Note: the PDK is modified. The flow below ran on ASAP7 with modified .lib files, in which the cells' delays, pin capacitances and power were randomly rescaled. The results are therefore not those of the original ASAP7. The other PDK files (.lef, .gds, wire RC) are unchanged.

### src/rtl/preg_free_list_pkg.sv
// Shared types and default widths for the physical-register free list.
// Slot widths follow the codebase config macros when they are defined.
`ifndef CFG_DECODE_WIDTH
`define CFG_DECODE_WIDTH 2
`endif

`ifndef CFG_COMMIT_WIDTH
`define CFG_COMMIT_WIDTH 2
`endif

package preg_free_list_pkg;

  localparam int unsigned DECODE_WIDTH_DEF = `CFG_DECODE_WIDTH;
  localparam int unsigned COMMIT_WIDTH_DEF = `CFG_COMMIT_WIDTH;

  localparam int unsigned PHY_REG_NUM_DEF = 64;
  localparam int unsigned PW_DEF          = $clog2(PHY_REG_NUM_DEF);

  typedef logic [PW_DEF-1:0] preg_idx_t;
  typedef logic [PW_DEF:0]   preg_ptr_t;

endpackage

### src/rtl/preg_free_list_prefix_popcount.sv
// Exclusive prefix counts and total population count of a bit vector.
module prefix_popcount #(
  parameter  int unsigned WIDTH = 2,
  localparam int unsigned CW    = $clog2(WIDTH + 1)
) (
  input  logic [WIDTH-1:0]         vec,
  output logic [WIDTH-1:0][CW-1:0] prefix,
  output logic [CW-1:0]            total
);

  logic [CW-1:0] acc;

  always_comb begin
    acc    = '0;
    prefix = '0;
    for (int unsigned i = 0; i < WIDTH; i++) begin
      prefix[i] = acc;
      acc       = acc + CW'(vec[i]);
    end
    total = acc;
  end

endmodule

### src/rtl/preg_free_list.sv
// Circular free list of physical registers: speculative head for rename,
// committed head for flush rollback, tail fed by freed previous mappings.
module preg_free_list
  import preg_free_list_pkg::*;
#(
  parameter  int unsigned PHY_REG_NUM  = PHY_REG_NUM_DEF,
  parameter  int unsigned DECODE_WIDTH = DECODE_WIDTH_DEF,
  parameter  int unsigned COMMIT_WIDTH = COMMIT_WIDTH_DEF,
  localparam int unsigned PW           = $clog2(PHY_REG_NUM)
) (
  input  logic                             clk,
  input  logic                             rst_n,
  input  logic                             alloc_valid_i,
  input  logic [DECODE_WIDTH-1:0]          alloc_req_i,
  output logic                             alloc_ready_o,
  output logic [DECODE_WIDTH-1:0][PW-1:0]  preg_o,
  input  logic                             restore_i,
  input  logic [COMMIT_WIDTH-1:0]          commit_valid_i,
  input  logic [COMMIT_WIDTH-1:0]          commit_dest_valid_i,
  input  logic [COMMIT_WIDTH-1:0][PW-1:0]  commit_pdest_i,
  input  logic [COMMIT_WIDTH-1:0]          commit_ppdst_valid_i,
  input  logic [COMMIT_WIDTH-1:0][PW-1:0]  commit_ppdst_i,
  output logic [PW:0]                      free_cnt_o,
  output logic [PHY_REG_NUM-1:0]           arch_valid_o
);

  localparam int unsigned PTRW = PW + 1;
  localparam int unsigned RCW  = $clog2(DECODE_WIDTH + 1);
  localparam int unsigned CCW  = $clog2(COMMIT_WIDTH + 1);

  logic [PW-1:0]          fifo_q [PHY_REG_NUM];
  logic [PW:0]            head_q, chead_q, tail_q;
  logic [PW:0]            head_n, chead_n, tail_n;
  logic [PHY_REG_NUM-1:0] arch_valid_q, arch_valid_n;

  logic [DECODE_WIDTH-1:0][RCW-1:0] req_prefix;
  logic [RCW-1:0]                   req_total;
  logic [COMMIT_WIDTH-1:0]          push_mask, dest_mask;
  logic [COMMIT_WIDTH-1:0][CCW-1:0] push_prefix;
  logic [CCW-1:0]                   push_total;
  logic [PW:0]                      dest_cnt;
  logic                             fire;

  prefix_popcount #(.WIDTH(DECODE_WIDTH)) u_req_cnt (
    .vec    (alloc_req_i),
    .prefix (req_prefix),
    .total  (req_total)
  );

  assign push_mask = commit_valid_i & commit_ppdst_valid_i;
  assign dest_mask = commit_valid_i & commit_dest_valid_i;

  prefix_popcount #(.WIDTH(COMMIT_WIDTH)) u_push_cnt (
    .vec    (push_mask),
    .prefix (push_prefix),
    .total  (push_total)
  );

  assign free_cnt_o    = tail_q - head_q;
  assign alloc_ready_o = free_cnt_o >= PTRW'(DECODE_WIDTH);
  assign fire          = alloc_valid_i & alloc_ready_o & ~restore_i;
  assign arch_valid_o  = arch_valid_q;

  always_comb begin
    for (int unsigned i = 0; i < DECODE_WIDTH; i++) begin
      preg_o[i] = alloc_req_i[i] ? fifo_q[head_q[PW-1:0] + PW'(req_prefix[i])] : '0;
    end
  end

  always_comb begin
    dest_cnt = '0;
    for (int unsigned i = 0; i < COMMIT_WIDTH; i++) begin
      dest_cnt = dest_cnt + PTRW'(dest_mask[i]);
    end
    chead_n = chead_q + dest_cnt;
    tail_n  = tail_q + PTRW'(push_total);
    head_n  = head_q;
    if (restore_i) begin
      head_n = chead_n;
    end else if (fire) begin
      head_n = head_q + PTRW'(req_total);
    end
  end

  // Clear-then-set per slot in program order lets a younger slot override an older one.
  always_comb begin
    arch_valid_n = arch_valid_q;
    for (int unsigned i = 0; i < COMMIT_WIDTH; i++) begin
      if (commit_valid_i[i]) begin
        if (commit_ppdst_valid_i[i]) arch_valid_n[commit_ppdst_i[i]] = 1'b0;
        if (commit_dest_valid_i[i])  arch_valid_n[commit_pdest_i[i]] = 1'b1;
      end
    end
  end

  always_ff @(posedge clk or negedge rst_n) begin
    if (!rst_n) begin
      head_q       <= '0;
      chead_q      <= '0;
      tail_q       <= PTRW'(PHY_REG_NUM);
      arch_valid_q <= '0;
    end else begin
      head_q       <= head_n;
      chead_q      <= chead_n;
      tail_q       <= tail_n;
      arch_valid_q <= arch_valid_n;
    end
  end

  always_ff @(posedge clk or negedge rst_n) begin
    if (!rst_n) begin
      for (int unsigned k = 0; k < PHY_REG_NUM; k++) fifo_q[k] <= PW'(k);
    end else begin
      for (int unsigned i = 0; i < COMMIT_WIDTH; i++) begin
        if (push_mask[i]) fifo_q[tail_q[PW-1:0] + PW'(push_prefix[i])] <= commit_ppdst_i[i];
      end
    end
  end

  a_free_bound : assert property (@(posedge clk) disable iff (!rst_n)
    free_cnt_o <= PTRW'(PHY_REG_NUM));
  a_chead_behind_head : assert property (@(posedge clk) disable iff (!rst_n)
    (head_q - chead_q) <= PTRW'(PHY_REG_NUM));
  a_no_overfill : assert property (@(posedge clk) disable iff (!rst_n)
    (tail_q - chead_q) <= PTRW'(PHY_REG_NUM));
  a_commit_allocated : assert property (@(posedge clk) disable iff (!rst_n)
    dest_cnt <= (head_q - chead_q));

endmodule

### config.mk
export PLATFORM = asap7
export DESIGN_NAME = preg_free_list
export DESIGN_NICKNAME = d
export VERILOG_FILES = /design/src/rtl/preg_free_list_pkg.sv /design/src/rtl/preg_free_list_prefix_popcount.sv /design/src/rtl/preg_free_list.sv
export SDC_FILE = /design/constraint.sdc
export NUM_CORES = 2
export LEC_CHECK = 0
export ABC_AREA = 1
export BUFFER_PORTS_ARGS = -buffer_cell BUFx2_ASAP7_75t_R
export CORE_UTILIZATION = 50
export CORNER = TC
export DETAILED_ROUTE_END_ITERATION = 16
export HOLD_SLACK_MARGIN = 3.0
export PLACE_DENSITY_LB_ADDON = 0.1
export SYNTH_ARGS = -nofsm -noshare
export SYNTH_HDL_FRONTEND = slang
export SYNTH_SLANG_ARGS = --single-unit
export TC_NLDM_LIB_FILES = /design/modified/asap7sc7p5t_AO_RVT_TT_nldm_211120.lib /design/modified/asap7sc7p5t_INVBUF_RVT_TT_nldm_220122.lib /design/modified/asap7sc7p5t_OA_RVT_TT_nldm_211120.lib /design/modified/asap7sc7p5t_SIMPLE_RVT_TT_nldm_211120.lib /design/modified/asap7sc7p5t_SEQ_RVT_TT_nldm_220123.lib
export TNS_END_PERCENT = 10
### constraint.sdc
# times in ps, capacitances in fF
create_clock -name clk -period 550 [get_ports clk]
set_input_delay 137.5 -clock clk [delete_from_list [all_inputs] [get_ports clk]]
set_output_delay 137.5 -clock clk [all_outputs]
set_load 3 [all_outputs]
### asap7_excerpts/config.mk
# Some lines of asap7/config.mk
# The design's config.mk overrides what is set with ?=.
export DONT_USE_CELLS          = *x1p*_ASAP7* *xp*_ASAP7*
export DONT_USE_CELLS          += SDF* ICG*
export IO_PLACER_H             ?= M4
export IO_PLACER_V             ?= M5
export PLACE_DENSITY ?= 0.60
export MIN_ROUTING_LAYER       ?= M2
export MIN_CLK_ROUTING_LAYER   ?= M4
export MAX_ROUTING_LAYER       ?= M7
### asap7_excerpts/tech.lef
# Some lines of asap7/lef/asap7_tech_1x_201209.lef
LAYER M1
  TYPE ROUTING ;
  DIRECTION VERTICAL ;
  PITCH 0.036 ;
  WIDTH 0.018 ;
END M1
LAYER M2
  TYPE ROUTING ;
  DIRECTION HORIZONTAL ;
  WIDTH 0.018 ;
  PITCH 0.045 0.036 ;
END M2
LAYER M3
  TYPE ROUTING ;
  DIRECTION VERTICAL ;
  PITCH 0.036 ;
  WIDTH 0.018 ;
END M3
LAYER M4
  TYPE ROUTING ;
  DIRECTION HORIZONTAL ;
  PITCH 0.048 ;
  WIDTH 0.024 ;
END M4
LAYER M5
  TYPE ROUTING ;
  DIRECTION VERTICAL ;
  PITCH 0.048 ;
  WIDTH 0.024 ;
END M5
LAYER M6
  TYPE ROUTING ;
  DIRECTION HORIZONTAL ;
  PITCH 0.064 ;
  WIDTH 0.032 ;
END M6
LAYER M7
  TYPE ROUTING ;
  DIRECTION VERTICAL ;
  PITCH 0.064 ;
  WIDTH 0.032 ;
  TYPE ROUTING ;
  DIRECTION VERTICAL ;
END M7
# Some lines of asap7/lef/asap7sc7p5t_28_R_1x_220121a.lef
SITE asap7sc7p5t
  CLASS CORE ;
  SIZE 0.054 BY 0.270 ;
END asap7sc7p5t
### asap7_excerpts/setRC.tcl
# Some lines of asap7/setRC.tcl
# kohm/um and fF/um, for estimates until the routed wires are extracted.
set_layer_rc -layer M2 -resistance 4.62311E-02 -capacitance 1.84542E-01
set_layer_rc -layer M3 -resistance 3.63251E-02 -capacitance 1.53955E-01
set_layer_rc -layer M4 -resistance 2.03083E-02 -capacitance 1.89434E-01
set_layer_rc -layer M5 -resistance 1.93005E-02 -capacitance 1.71593E-01
set_layer_rc -layer M6 -resistance 1.18619E-02 -capacitance 1.76146E-01
set_layer_rc -layer M7 -resistance 1.25311E-02 -capacitance 1.47030E-01
set_wire_rc -signal -resistance 3.23151E-02 -capacitance 1.73323E-01
set_wire_rc -clock -resistance 5.13971E-02 -capacitance 1.44549E-01
### asap7_excerpts/modified/cells.lib
/* Modified .lib (not the original ASAP7 values) */
/* Excerpt of the modified library that the flow read. Cells: for some kinds of gate, the type with
   the most total area after synthesis. Some cells of the worst setup path after layout are
   included. Delay tables are given for some arcs of that path, cut to the rows and columns near its
   slews and loads. Where several tables fit an arc's edges, the slowest sets its delay; tables that
   set no delay on this path are left out. Further tables are examples, with their first few index
   points only. All files have the units and conditions of the first. Other cells, attributes and
   tables are omitted. */
/* /design/modified/asap7sc7p5t_AO_RVT_TT_nldm_211120.lib (modified) */
library (asap7sc7p5t_AO_RVT_TT_nldm_211120) {
  delay_model : table_lookup;
  capacitive_load_unit (1,ff);
  leakage_power_unit : "1pW";
  time_unit : "1ps";
  voltage_unit : "1V";
  input_threshold_pct_fall : 50;
  input_threshold_pct_rise : 50;
  nom_voltage : 0.7;
  output_threshold_pct_fall : 50;
  output_threshold_pct_rise : 50;
  slew_lower_threshold_pct_fall : 10;
  slew_lower_threshold_pct_rise : 10;
  slew_upper_threshold_pct_fall : 90;
  slew_upper_threshold_pct_rise : 90;
  lu_table_template (delay_template_7x7_x1) {
    variable_1 : input_net_transition;
    variable_2 : total_output_net_capacitance;
  }
  power_lut_template (power_template_7x7_x1) {
    variable_1 : input_transition_time;
    variable_2 : total_output_net_capacitance;
  }
  cell (AO21x1_ASAP7_75t_R) {
    area : 0.08748;
    leakage_power () {
      value : 75.2265;
    }
    pin (Y) {
      direction : output;
      function : "(A1 * A2) + (B)";
      internal_power () {
        related_pin : "B";
        when : "(!A1 * !A2)";
        rise_power (power_template_7x7_x1) {
          index_1 ("5, 10");
          index_2 ("0.72, 1.44, 2.88");
          values ( \
            "0.0535682, 0.0557168, 0.0574759", \
            "0.0513634, 0.0533906, 0.0552143" \
          );
        }
      }
    }
    pin (A1) {
      direction : input;
      capacitance : 0.45038;
    }
    pin (A2) {
      direction : input;
      capacitance : 0.461716;
    }
    pin (B) {
      direction : input;
      capacitance : 0.462297;
    }
  }
  cell (AOI21x1_ASAP7_75t_R) {
    area : 0.11664;
    pin (Y) {
      direction : output;
      function : "(!A1 * !B) + (!A2 * !B)";
      timing () {
        related_pin : "B";
        timing_sense : negative_unate;
        timing_type : combinational;
        when : "(A1 * !A2)";
        cell_fall (delay_template_7x7_x1) {
          index_1 ("10, 20, 40");
          index_2 ("2.88, 5.76");
          values ( \
            "16.4485, 24.9269", \
            "20.4328, 28.9263", \
            "27.3276, 37.495" \
          );
        }
      }
    }
    pin (A1) {
      direction : input;
      capacitance : 0.901141;
    }
    pin (A2) {
      direction : input;
      capacitance : 0.780264;
    }
    pin (B) {
      direction : input;
      capacitance : 0.91884;
    }
  }
}
/* /design/modified/asap7sc7p5t_INVBUF_RVT_TT_nldm_220122.lib (modified) */
library (asap7sc7p5t_INVBUF_RVT_TT_nldm_211120) {
  lu_table_template (delay_template_7x7_x1) {
    variable_1 : input_net_transition;
    variable_2 : total_output_net_capacitance;
  }
  cell (BUFx2_ASAP7_75t_R) {
    area : 0.0729;
    leakage_power () {
      value : 118.691;
    }
    pin (Y) {
      direction : output;
      function : "A";
    }
    pin (A) {
      direction : input;
      capacitance : 0.667849;
    }
  }
  cell (BUFx6f_ASAP7_75t_R) {
    area : 0.1458;
    pin (Y) {
      direction : output;
      function : "A";
      timing () {
        related_pin : "A";
        timing_sense : positive_unate;
        timing_type : combinational;
        cell_fall (delay_template_7x7_x1) {
          index_1 ("10, 20");
          index_2 ("11.52, 23.04, 46.08");
          values ( \
            "26.311, 33.7719, 48.0069", \
            "30.2438, 37.6869, 51.9012" \
          );
        }
      }
    }
    pin (A) {
      direction : input;
      capacitance : 1.50359;
    }
  }
  cell (INVx1_ASAP7_75t_R) {
    area : 0.04374;
    leakage_power () {
      value : 58.321;
    }
    pin (Y) {
      direction : output;
      function : "!A";
    }
    pin (A) {
      direction : input;
      capacitance : 0.663323;
    }
  }
  cell (INVx6_ASAP7_75t_R) {
    area : 0.11664;
    pin (Y) {
      direction : output;
      function : "!A";
      timing () {
        related_pin : "A";
        timing_sense : negative_unate;
        timing_type : combinational;
        cell_fall (delay_template_7x7_x1) {
          index_1 ("20, 40, 80");
          index_2 ("5.76, 11.52");
          values ( \
            "16.6179, 22.8117", \
            "21.9066, 30.303", \
            "28.7231, 40.394" \
          );
        }
      }
    }
    pin (A) {
      direction : input;
      capacitance : 3.72621;
    }
  }
}
/* /design/modified/asap7sc7p5t_OA_RVT_TT_nldm_211120.lib (modified) */
library (asap7sc7p5t_OA_RVT_TT_nldm_211120) {
  lu_table_template (delay_template_7x7_x1) {
    variable_1 : input_net_transition;
    variable_2 : total_output_net_capacitance;
  }
  cell (OAI21x1_ASAP7_75t_R) {
    area : 0.11664;
    leakage_power () {
      value : 105.064;
    }
    pin (Y) {
      direction : output;
      function : "(!A1 * !A2) + (!B)";
      timing () {
        related_pin : "A1";
        timing_sense : negative_unate;
        timing_type : combinational;
        cell_rise (delay_template_7x7_x1) {
          index_1 ("5, 10, 20");
          index_2 ("0.72, 1.44, 2.88");
          values ( \
            "13.3278, 17.004, 24.3", \
            "15.2847, 18.9978, 26.3399", \
            "19.3438, 23.2497, 30.6172" \
          );
        }
      }
    }
    pin (A1) {
      direction : input;
      capacitance : 1.25701;
    }
    pin (A2) {
      direction : input;
      capacitance : 1.07632;
    }
    pin (B) {
      direction : input;
      capacitance : 1.41328;
    }
  }
}
/* /design/modified/asap7sc7p5t_SIMPLE_RVT_TT_nldm_211120.lib (modified) */
library (asap7sc7p5t_SIMPLE_RVT_TT_nldm_211120) {
  lu_table_template (delay_template_7x7_x1) {
    variable_1 : input_net_transition;
    variable_2 : total_output_net_capacitance;
  }
  power_lut_template (power_template_7x7_x1) {
    variable_1 : input_transition_time;
    variable_2 : total_output_net_capacitance;
  }
  cell (AND3x1_ASAP7_75t_R) {
    area : 0.08748;
    leakage_power () {
      value : 108.821;
    }
    pin (Y) {
      direction : output;
      function : "(A * B * C)";
      timing () {
        related_pin : "A";
        timing_sense : positive_unate;
        timing_type : combinational;
        cell_rise (delay_template_7x7_x1) {
          index_1 ("5, 10, 20");
          index_2 ("0.72, 1.44, 2.88");
          values ( \
            "22.7793, 26.713, 33.4404", \
            "24.127, 28.1098, 34.7599", \
            "27.1077, 30.9761, 37.6917" \
          );
        }
      }
    }
    pin (A) {
      direction : input;
      capacitance : 0.737194;
    }
    pin (B) {
      direction : input;
      capacitance : 0.691269;
    }
    pin (C) {
      direction : input;
      capacitance : 0.690362;
    }
  }
  cell (FAx1_ASAP7_75t_R) {
    area : 0.20412;
    leakage_power () {
      value : 133.679;
    }
    pin (CON) {
      direction : output;
      function : "(!A * !B) + (!A * !CI) + (!B * !CI)";
      timing () {
        related_pin : "A";
        timing_sense : negative_unate;
        timing_type : combinational;
        cell_rise (delay_template_7x7_x1) {
          index_1 ("5, 10, 20");
          index_2 ("0.72, 1.44, 2.88");
          values ( \
            "26.6181, 34.4265, 49.9577", \
            "28.8353, 36.7182, 52.2304", \
            "32.8027, 40.6757, 56.2497" \
          );
        }
      }
    }
    pin (SN) {
      direction : output;
      function : "(A * B * !CI) + (A * !B * CI) + (!A * B * CI) + (!A * !B * !CI)";
    }
    pin (A) {
      direction : input;
      capacitance : 1.75388;
    }
    pin (B) {
      direction : input;
      capacitance : 1.91684;
    }
    pin (CI) {
      direction : input;
      capacitance : 1.43468;
    }
  }
  cell (NAND2x1_ASAP7_75t_R) {
    area : 0.08748;
    leakage_power () {
      value : 65.6896;
    }
    pin (Y) {
      direction : output;
      function : "(!A) + (!B)";
      timing () {
        related_pin : "B";
        timing_sense : negative_unate;
        timing_type : combinational;
        cell_fall (delay_template_7x7_x1) {
          index_1 ("20, 40, 80, 160");
          index_2 ("0.72, 1.44");
          values ( \
            "11.9525, 15.3373", \
            "15.0973, 19.7721", \
            "18.6979, 25.0238", \
            "22.5461, 31.1461" \
          );
        }
      }
      internal_power () {
        related_pin : "B";
        rise_power (power_template_7x7_x1) {
          index_1 ("5, 10");
          index_2 ("0.72, 1.44");
          values ( \
            "0.145421, 0.151206", \
            "0.1397, 0.144233" \
          );
        }
      }
    }
    pin (A) {
      direction : input;
      capacitance : 1.02979;
    }
    pin (B) {
      direction : input;
      capacitance : 1.02994;
    }
  }
  cell (NOR2x1_ASAP7_75t_R) {
    area : 0.08748;
    leakage_power () {
      value : 77.139;
    }
    pin (Y) {
      direction : output;
      function : "(!A * !B)";
      timing () {
        related_pin : "A";
        timing_sense : negative_unate;
        timing_type : combinational;
        cell_rise (delay_template_7x7_x1) {
          index_1 ("5, 10, 20");
          index_2 ("0.72, 1.44");
          values ( \
            "10.4457, 13.6034", \
            "12.138, 15.3206", \
            "14.8248, 18.3663" \
          );
        }
      }
    }
    pin (A) {
      direction : input;
      capacitance : 0.89121;
    }
    pin (B) {
      direction : input;
      capacitance : 0.90529;
    }
  }
  cell (OR3x1_ASAP7_75t_R) {
    area : 0.08748;
    leakage_power () {
      value : 74.0899;
    }
    pin (Y) {
      direction : output;
      function : "(A) + (B) + (C)";
      timing () {
        related_pin : "A";
        timing_sense : positive_unate;
        timing_type : combinational;
        cell_rise (delay_template_7x7_x1) {
          index_1 ("5, 10");
          index_2 ("0.72, 1.44, 2.88");
          values ( \
            "20.7553, 25.5294, 34.6019", \
            "23.3694, 28.1344, 37.2213" \
          );
        }
      }
    }
    pin (A) {
      direction : input;
      capacitance : 0.514613;
    }
    pin (B) {
      direction : input;
      capacitance : 0.481164;
    }
    pin (C) {
      direction : input;
      capacitance : 0.481413;
    }
  }
  cell (TIEHIx1_ASAP7_75t_R) {
    area : 0.04374;
    leakage_power () {
      value : 0.701466;
    }
    pin (H) {
      direction : output;
      function : "1";
    }
  }
  cell (XOR2x2_ASAP7_75t_R) {
    area : 0.16038;
    leakage_power () {
      value : 279.975;
    }
    pin (Y) {
      direction : output;
      function : "(A * !B) + (!A * B)";
      timing () {
        related_pin : "A";
        timing_sense : positive_unate;
        timing_type : combinational;
        when : "!B";
        cell_rise (delay_template_7x7_x1) {
          index_1 ("5, 10");
          index_2 ("1.44, 2.88");
          values ( \
            "20.3816, 23.8383", \
            "21.449, 24.9032" \
          );
        }
      }
    }
    pin (A) {
      direction : input;
      capacitance : 0.920837;
    }
    pin (B) {
      direction : input;
      capacitance : 0.972031;
    }
  }
}
/* /design/modified/asap7sc7p5t_SEQ_RVT_TT_nldm_220123.lib (modified) */
library (asap7sc7p5t_SEQ_RVT_TT_nldm_220123) {
  lu_table_template (delay_template_7x7) {
    variable_1 : input_net_transition;
    variable_2 : total_output_net_capacitance;
  }
  power_lut_template (passive_power_template_7x1) {
    variable_1 : input_transition_time;
  }
  cell (DFFASRHQNx1_ASAP7_75t_R) {
    area : 0.37908;
    leakage_power () {
      value : 340.495;
    }
    pin (QN) {
      direction : output;
      function : "IQN";
      timing () {
        related_pin : "CLK";
        timing_sense : non_unate;
        timing_type : rising_edge;
        cell_rise (delay_template_7x7) {
          index_1 ("10, 20");
          index_2 ("2.88, 5.76, 11.52");
          values ( \
            "62.7266, 75.9881, 98.81", \
            "65.8883, 79.1452, 101.986" \
          );
        }
      }
    }
    pin (CLK) {
      direction : input;
      capacitance : 0.402722;
      internal_power () {
        when : "(!D * !RESETN * !SETN * !QN)";
        rise_power (passive_power_template_7x1) {
          index_1 ("5, 10");
          values ( \
            "0.226962, 0.224492" \
          );
        }
      }
    }
    pin (D) {
      direction : input;
      capacitance : 0.488661;
    }
    pin (RESETN) {
      direction : input;
      capacitance : 0.643617;
    }
    pin (SETN) {
      direction : input;
      capacitance : 0.939122;
    }
    ff (IQN,IQNN) {
      clear : "!SETN";
      clocked_on : "CLK";
      next_state : "!D";
      preset : "!RESETN";
    }
  }
}
Results with the modified .lib:
; ---- Word level (Yosys, flattened, before mapping)
; Cells that the tools add are included.
; Widths: inputs -> output; s select.
[totals]
register_bits = 469
inputBits = 36
output_inout_bits = 84
wordCells = 148
[op_classes]
addsub = 9
n_lt_le_gt_ge = 15
muxes = 34
bitwise = 15
reduce_logical = 7
[ops]
columns = op, n
row1 = $bwmux 384, 2
row2 = $mux 384, 2
row3 = $mux 64, 8
row4 = $and 64x64->64, 2
row5 = $not 64->64, 2
row6 = $or 64x64->64, 2
row7 = $bmux 6 s6, 2
row8 = $demux 6 s6, 2
row9 = $mux 6, 8
row10 = $ge 7x7->1 const B, 4
row11 = $lt 6x7->1 const B, 4
row12 = $not 6->7, 4
row13 = $demux 1 s6, 4
row14 = $ge 6x1->1 const B, 4
row15 = $add 7x2->7, 3
row16 = $lt 7x1->1 const B, 2
row17 = $mux 7, 2
row18 = $add 6x1->6, 2
row19 = $ge 7x2->1 const B, 1
row20 = $sub 7x7->7, 1
row21 = $add 1x1->2, 3
row22 = $logic_and 1x1->1, 6
row23 = $and 2x2->2, 2
row24 = $mux 1, 4
row25 = other kinds (3), 4

; ---- Depth between registers and ports, before layout
[logic_depth]
depth_word = 17
depth_mapped = 15

; ---- Modules after synthesis
; Synthesis repeated with hierarchy kept, for this count alone.
[hier_totals]
cells_unflattened = 4926
area_unflattened_um2 = 595.097
[modules_own_cells]
columns = module, n_inst, cells_per_inst, area_each_um2, seq_area_each_um2
row1 = preg_free_list, 1, 4912, 593.902, 177.789
row2 = prefix_popcount, 2, 7, 0.598, 0.000

; ---- Worst setup path before layout
; No wires, ideal clock.
[synth_path]
path_type = register to output
from = register head_q[1]
to = output alloc_ready_o
t_arrival_ps = 521.9
t_required_ps = 412.5
slack_ps = -109.4
stages_incl_launch_ff = 10
path_buffers = 3
path_cell_list = DFFASRHQNx1 INVx1 BUFx2 BUFx2 BUFx2 FAx1 INVx1 NAND2x1 NOR3x1 NAND3x1
[synth_via]
elab_chain_len = 2
[synth_lines]
columns = element, line
row1 = start: declaration, preg_free_list.sv:32  ; logic [PW:0] head_q, chead_q, tail_q;
row2 = start signal: assignment, preg_free_list.sv:103  ; head_q <= head_n;
row3 = $sub 7x7->7, preg_free_list.sv:59  ; assign free_cnt_o = tail_q - head_q;
row4 = named net free_cnt_o[1], preg_free_list.sv:23  ; output logic [PW:0] free_cnt_o,
row5 = $ge 7x2->1, preg_free_list.sv:60  ; assign alloc_ready_o = free_cnt_o >= PTRW'(DECODE_WIDTH);
row6 = end: declaration, preg_free_list.sv:15  ; output logic alloc_ready_o,
; The timed path passes the listed nets, and every way through them passes these cells.

; ---- Cells and area after synthesis, for the excerpt's cell types
[synth_cells_by_type]
columns = cell_type, n, area_um2
row1 = DFFASRHQNx1, 469, 177.789
row2 = AO21x1, 673, 58.874
row3 = NAND2x1, 639, 55.900
row4 = AOI21x1, 383, 44.673
row5 = NOR2x1, 386, 33.767
row6 = OAI21x1, 220, 25.661
row7 = BUFx2, 327, 23.838
row8 = INVx1, 454, 19.858
row9 = AND3x1, 190, 16.621
row10 = XOR2x2, 27, 4.330
row11 = OR3x1, 48, 4.199
row12 = FAx1, 4, 0.816
row13 = BUFx6f, 3, 0.437
row14 = TIEHIx1, 1, 0.044
row15 = types not in the excerpt (23), 664, 80.627
row16 = all cells, 4488, 547.435

; ---- Cell delays on the worst setup path of the routed design
; Extracted parasitics: loads include the wires, and delays are computed at the effective capacitance, not at the whole load.
[layout_launch]
path_type = register to output
launch_clock_arrival_ps = 122.2
[layout_arcs]
columns = cell_type, pins, edge_in_out, wire_delay_in_ps, in_slew_ps, load_fF, arc_delay_ps, t_out_ps
row1 = DFFASRHQNx1, CLK to QN, rise to rise, 0.0, 19.7, 6.20, 80.3, 202.5
row2 = INVx6, A to Y, rise to fall, 1.2, 64.7, 8.75, 30.6, 234.3
row3 = BUFx3, A to Y, fall to fall, 1.9, 40.0, 4.78, 36.5, 272.7
row4 = BUFx6f, A to Y, fall to fall, 0.6, 18.9, 15.16, 26.7, 300.1
row5 = BUFx3, A to Y, fall to fall, 12.9, 47.6, 4.10, 37.4, 350.5
row6 = AO21x1, B to Y, fall to fall, 0.5, 17.3, 0.59, 27.6, 378.5
row7 = AO21x1, B to Y, fall to fall, 0.0, 12.1, 1.30, 29.5, 408.1
row8 = AOI21x1, A1 to Y, fall to rise, 0.1, 17.1, 1.78, 20.1, 428.3
row9 = AOI21x1, B to Y, rise to fall, 0.5, 32.5, 2.88, 24.5, 453.3
row10 = AOI21x1, A2 to Y, fall to rise, 0.6, 33.7, 2.12, 27.0, 480.9
row11 = NAND2x1, B to Y, rise to fall, 0.4, 41.3, 0.88, 16.2, 497.5
row12 = AOI21x1, A2 to Y, fall to rise, 0.1, 18.6, 1.72, 21.0, 518.6
row13 = BUFx2, A to Y, rise to rise, 0.4, 31.9, 3.19, 32.6, 551.6
[layout_capture]
t_arrival_ps = 551.8
t_required_ps = 412.5
slack_ps = -139.3

Results with the modified .lib:
==> results.yml <==
power:
  p_leak_uw: 0.388
  internal_power_uw: 2850
  p_total_uw: 6290
  p_clk_frac: 0.110
  p_comb_frac: 0.630
  ir_drop_uv: 5660
  swShare: 0.547
  p_sw_uw: 3440
  power.share.sequential: 0.260
  powerDensity_nw_per_um2: 10500
critical_path:
  slowest_stage: "DFFASRHQNx1"
  reg2reg_from: "tail_q[1]"
  cpMostUsedCell: "AOI21x1"
  cp.arrival_ps: 552
  critPathKind: "reg2out"
  crit_path_end_kind: "primary output"
  required_ps: 413
  cp_max_fo: 17
  crit_path_max_incr_delay_ps: 80
  reg2reg_depth: 11
  ff2ff_setup_slack_ps: 64
  worst_setup_path_start_kind: "flip-flop"
  r2r_end: "fifo_q[74]"
  path_cells: "INVx6, BUFx3, BUFx6f, BUFx3, AO21x1, AO21x1, AOI21x1, AOI21x1, AOI21x1, NAND2x1, AOI21x1, BUFx2"
final_layout:
  final_net_count: 5004
  num_antenna_cells: 0
  drive_above_1_share: 0.145
  stdcell_count: 5287
  fillCellCount: 6204
  area_growth_pct: 8.98
floorplanning:
  initial_core_util: 0.503
  dieArea_um2: 1230
  fp.coreArea_um2: 1090
  fp.dieH_um: 35.1
  die_w_um: 35.1
  num_rows: 122
  io_pins: 120
timing:
  max_freq_mhz: 1450
  worst_slew_pin_slew_ps: 265
  drv_slew: 0
  maxSlewHeadroom: 0.173
  min_period_ps: 689
  rsz0062_at_grt: "yes"
  hold_viol: 0
  finalWorstSetupSlack_ps: -139
  finalSetupViolations: 18
  fin_skew_ps: 13.7
  fin_crit_sh: 1.25
synth:
  ys_warn_count: 1
  syn_area_per_cell_um2: 0.122
  netlist_instances: 4488
  yosysTopAreaCell: "DFFASRHQNx1"
  synth_area_um2: 547
  synth_ff_type: "DFFASRHQNx1"
  synth_cell_types: 37
  synth_seq_cells: 469
  ys_seq_area_frac: 0.325
  synth_top_cell_area_share: 0.325
  async_flop_share: 1.00
  ys_top_cells_by_area: "DFFASRHQNx1 32%, AO21x1 11%, NAND2x1 10%"
route:
  route.antenna.remaining_nets: 0
  drt_iter0_drc: 1037
  viasPerCell: 8.46
  wl_per_cell_um: 3.27
  wirelength_mm: 17.3
  drc: 0
  vias: 44741
  first_pass_iters: 4
clock_network:
  clockBufferDepth: 3
  h-tree-depth: 1
  root_buffer: "BUFx8"
  ctsHoldBuffers: 0
  path_clk_slew_ps: 21
  clkLatencyLatePin_ps: 123
  cts_tree: "done"
  cts_buffers: 24
  cts_sinks: 469
global_routing:
  grt_max_degree: 85
  grt_use_total: 0.165
  grt_pass1_wl_mm: 24.6
  grt.overflow.total: 0
  grt_pass1_vias: 37547
run_status:
  status: "finished, violations left"
  violations: "setup timing"
placed_design:
  gp_congestion: 0.631
  dp_hpwl_mm: 11.8
  dp.cells: 5243
  io_buffer_count: 119
job:
  max_cap_violations: 0
worst_hold_path:
  hold_class: "in2async"
## per-stage QoR
stage | setup WS (ps) | util | TNS, ps | hold WS (ps) | area [um2]
2_1_floorplan | -14.4 | - | -83.6 | 56.2 | 569
3_3_place_gp | -87.2 | 0.537 | -495 | 57.9 | 585
3_5_place_dp | -89.2 | 0.537 | -513 | 58.0 | 585
4_1_cts | -142 | 0.548 | -1954 | 24.5 | 596
5_1_grt | -158 | 0.548 | -2234 | 22.2 | 597
6_report | -139 | 0.548 | -1886 | 30.5 | 597
## registers in the layout, indices dropped and copies added (netlist names)
name / cells
fifo_q: 384
chead_q: 7
head_q: 7
tail_q: 7
arch_valid_o: 64
## layer usage
metal  vias up  wire length (um)  track usage  share of wire
M1       15416                 -            -              -
M2       25167              5990        0.399           0.35
M3        3875              8360        0.330           0.48
M4         275              2600       0.0557           0.15
M5           6               355       0.0229          0.021
M6           2                 1            0       0.000058
M7           -                 1            0       0.000058
## worst max path at each step
stage,cells past startpoint,startpoint,end
floorplan,9,head_q[1],alloc_ready_o
global placement,13,alloc_req_i[0],preg_o[6]
detailed placement,14,alloc_req_i[0],preg_o[6]
CTS,13,head_q[0],preg_o[10]
global route,13,head_q[0],preg_o[9]
finish,12,head_q[1],preg_o[2]
## repair_timing
item,4_1_cts,5_1_grt
setup buffers,0,1
resized for setup,33,14
pin swaps,4,1
setup endpoints to repair,19,19
## final cells by class
type | count | area (um2) | area share
clock buffers | 33 | 9.16 | 0.0153
multi-input cells | 3202 | 324 | 0.542
well taps | 306 | 8.92 | 0.0150
inverters | 475 | 21.4 | 0.0358
flip-flops and latches | 469 | 178 | 0.298
repair buffers | 323 | 34.1 | 0.0572
tie cells | 469 | 20.5 | 0.0344
clock inverters | 10 | 1.12 | 0.00188
## cells in the mapped netlist (all sizes together) (3+ instances only)
cell and instances:
AOI22 221, OA21 88, AND2 172, NAND2 641
NOR3 10, AOI211 9, OR3 48, AND4 15
NAND3 9, INV 475, OR4 3, FA 4
AND3 190, AO221 5, AO21 675, XOR2 27
AOI21 383, BUF 341, NOR2 402, OA22 8
OAI22 53, OAI21 220, DFFASRHQN 469, XNOR2 8
AO22 7
## kinds of logic after synthesis
kind of cell / share of synthesized area
buffers and inverters: 0.0846
AO/OA/AOI/OAI: 0.334
XOR/XNOR: 0.0103
flip-flops: 0.325
adder cells (fa/ha/maj): 0.00149
other: 0.0000799
AND/OR/NAND/NOR: 0.245
## power by group through the flow
stage                     Sequential (uW)  Combinational, uW  Clock [uW]
final                                1630               3960         694
after global routing                 1650               4120         724
after CTS                            1620               3900         693
after detailed placement             1640               3860           0
after global placement               1650               3840           0
after floorplan                      1550               3040           0
## critical path, delay by kind of cell (launching register included)
family                 cells  cell delay, ps
DFF                        1              80
buffers and inverters      5             164
AOI/OAI and AO/OA          6             150
and+or+nand+nor            1              16
## cells in the final DEF (no fill, tap or decap), drive strengths merged
master,synthesis,routed
AO22,7,7
AO221,5,5
OR5,1,1
NOR3,10,10
OA21,88,88
TIEHI,1,469
OR4,3,3
DFFASRHQN,469,469
CKINVDC,0,1
XNOR2,8,8
OA22,8,8
OAI21,220,220
INV,475,484
NAND2,641,641
FA,4,4
OR3,48,48
OR2,1,1
AOI22,221,221
AND4,15,15
AOI211,9,9
OAI22,53,53
AO32,1,1
AND5,1,1
AOI21,383,383
NOR2,402,402
BUF,341,356
AO21,675,675
XOR2,27,27
AND2,172,172
NAND3,9,9
AND3,190,190
No activity file was read; power rests on OpenSTA's default activity.
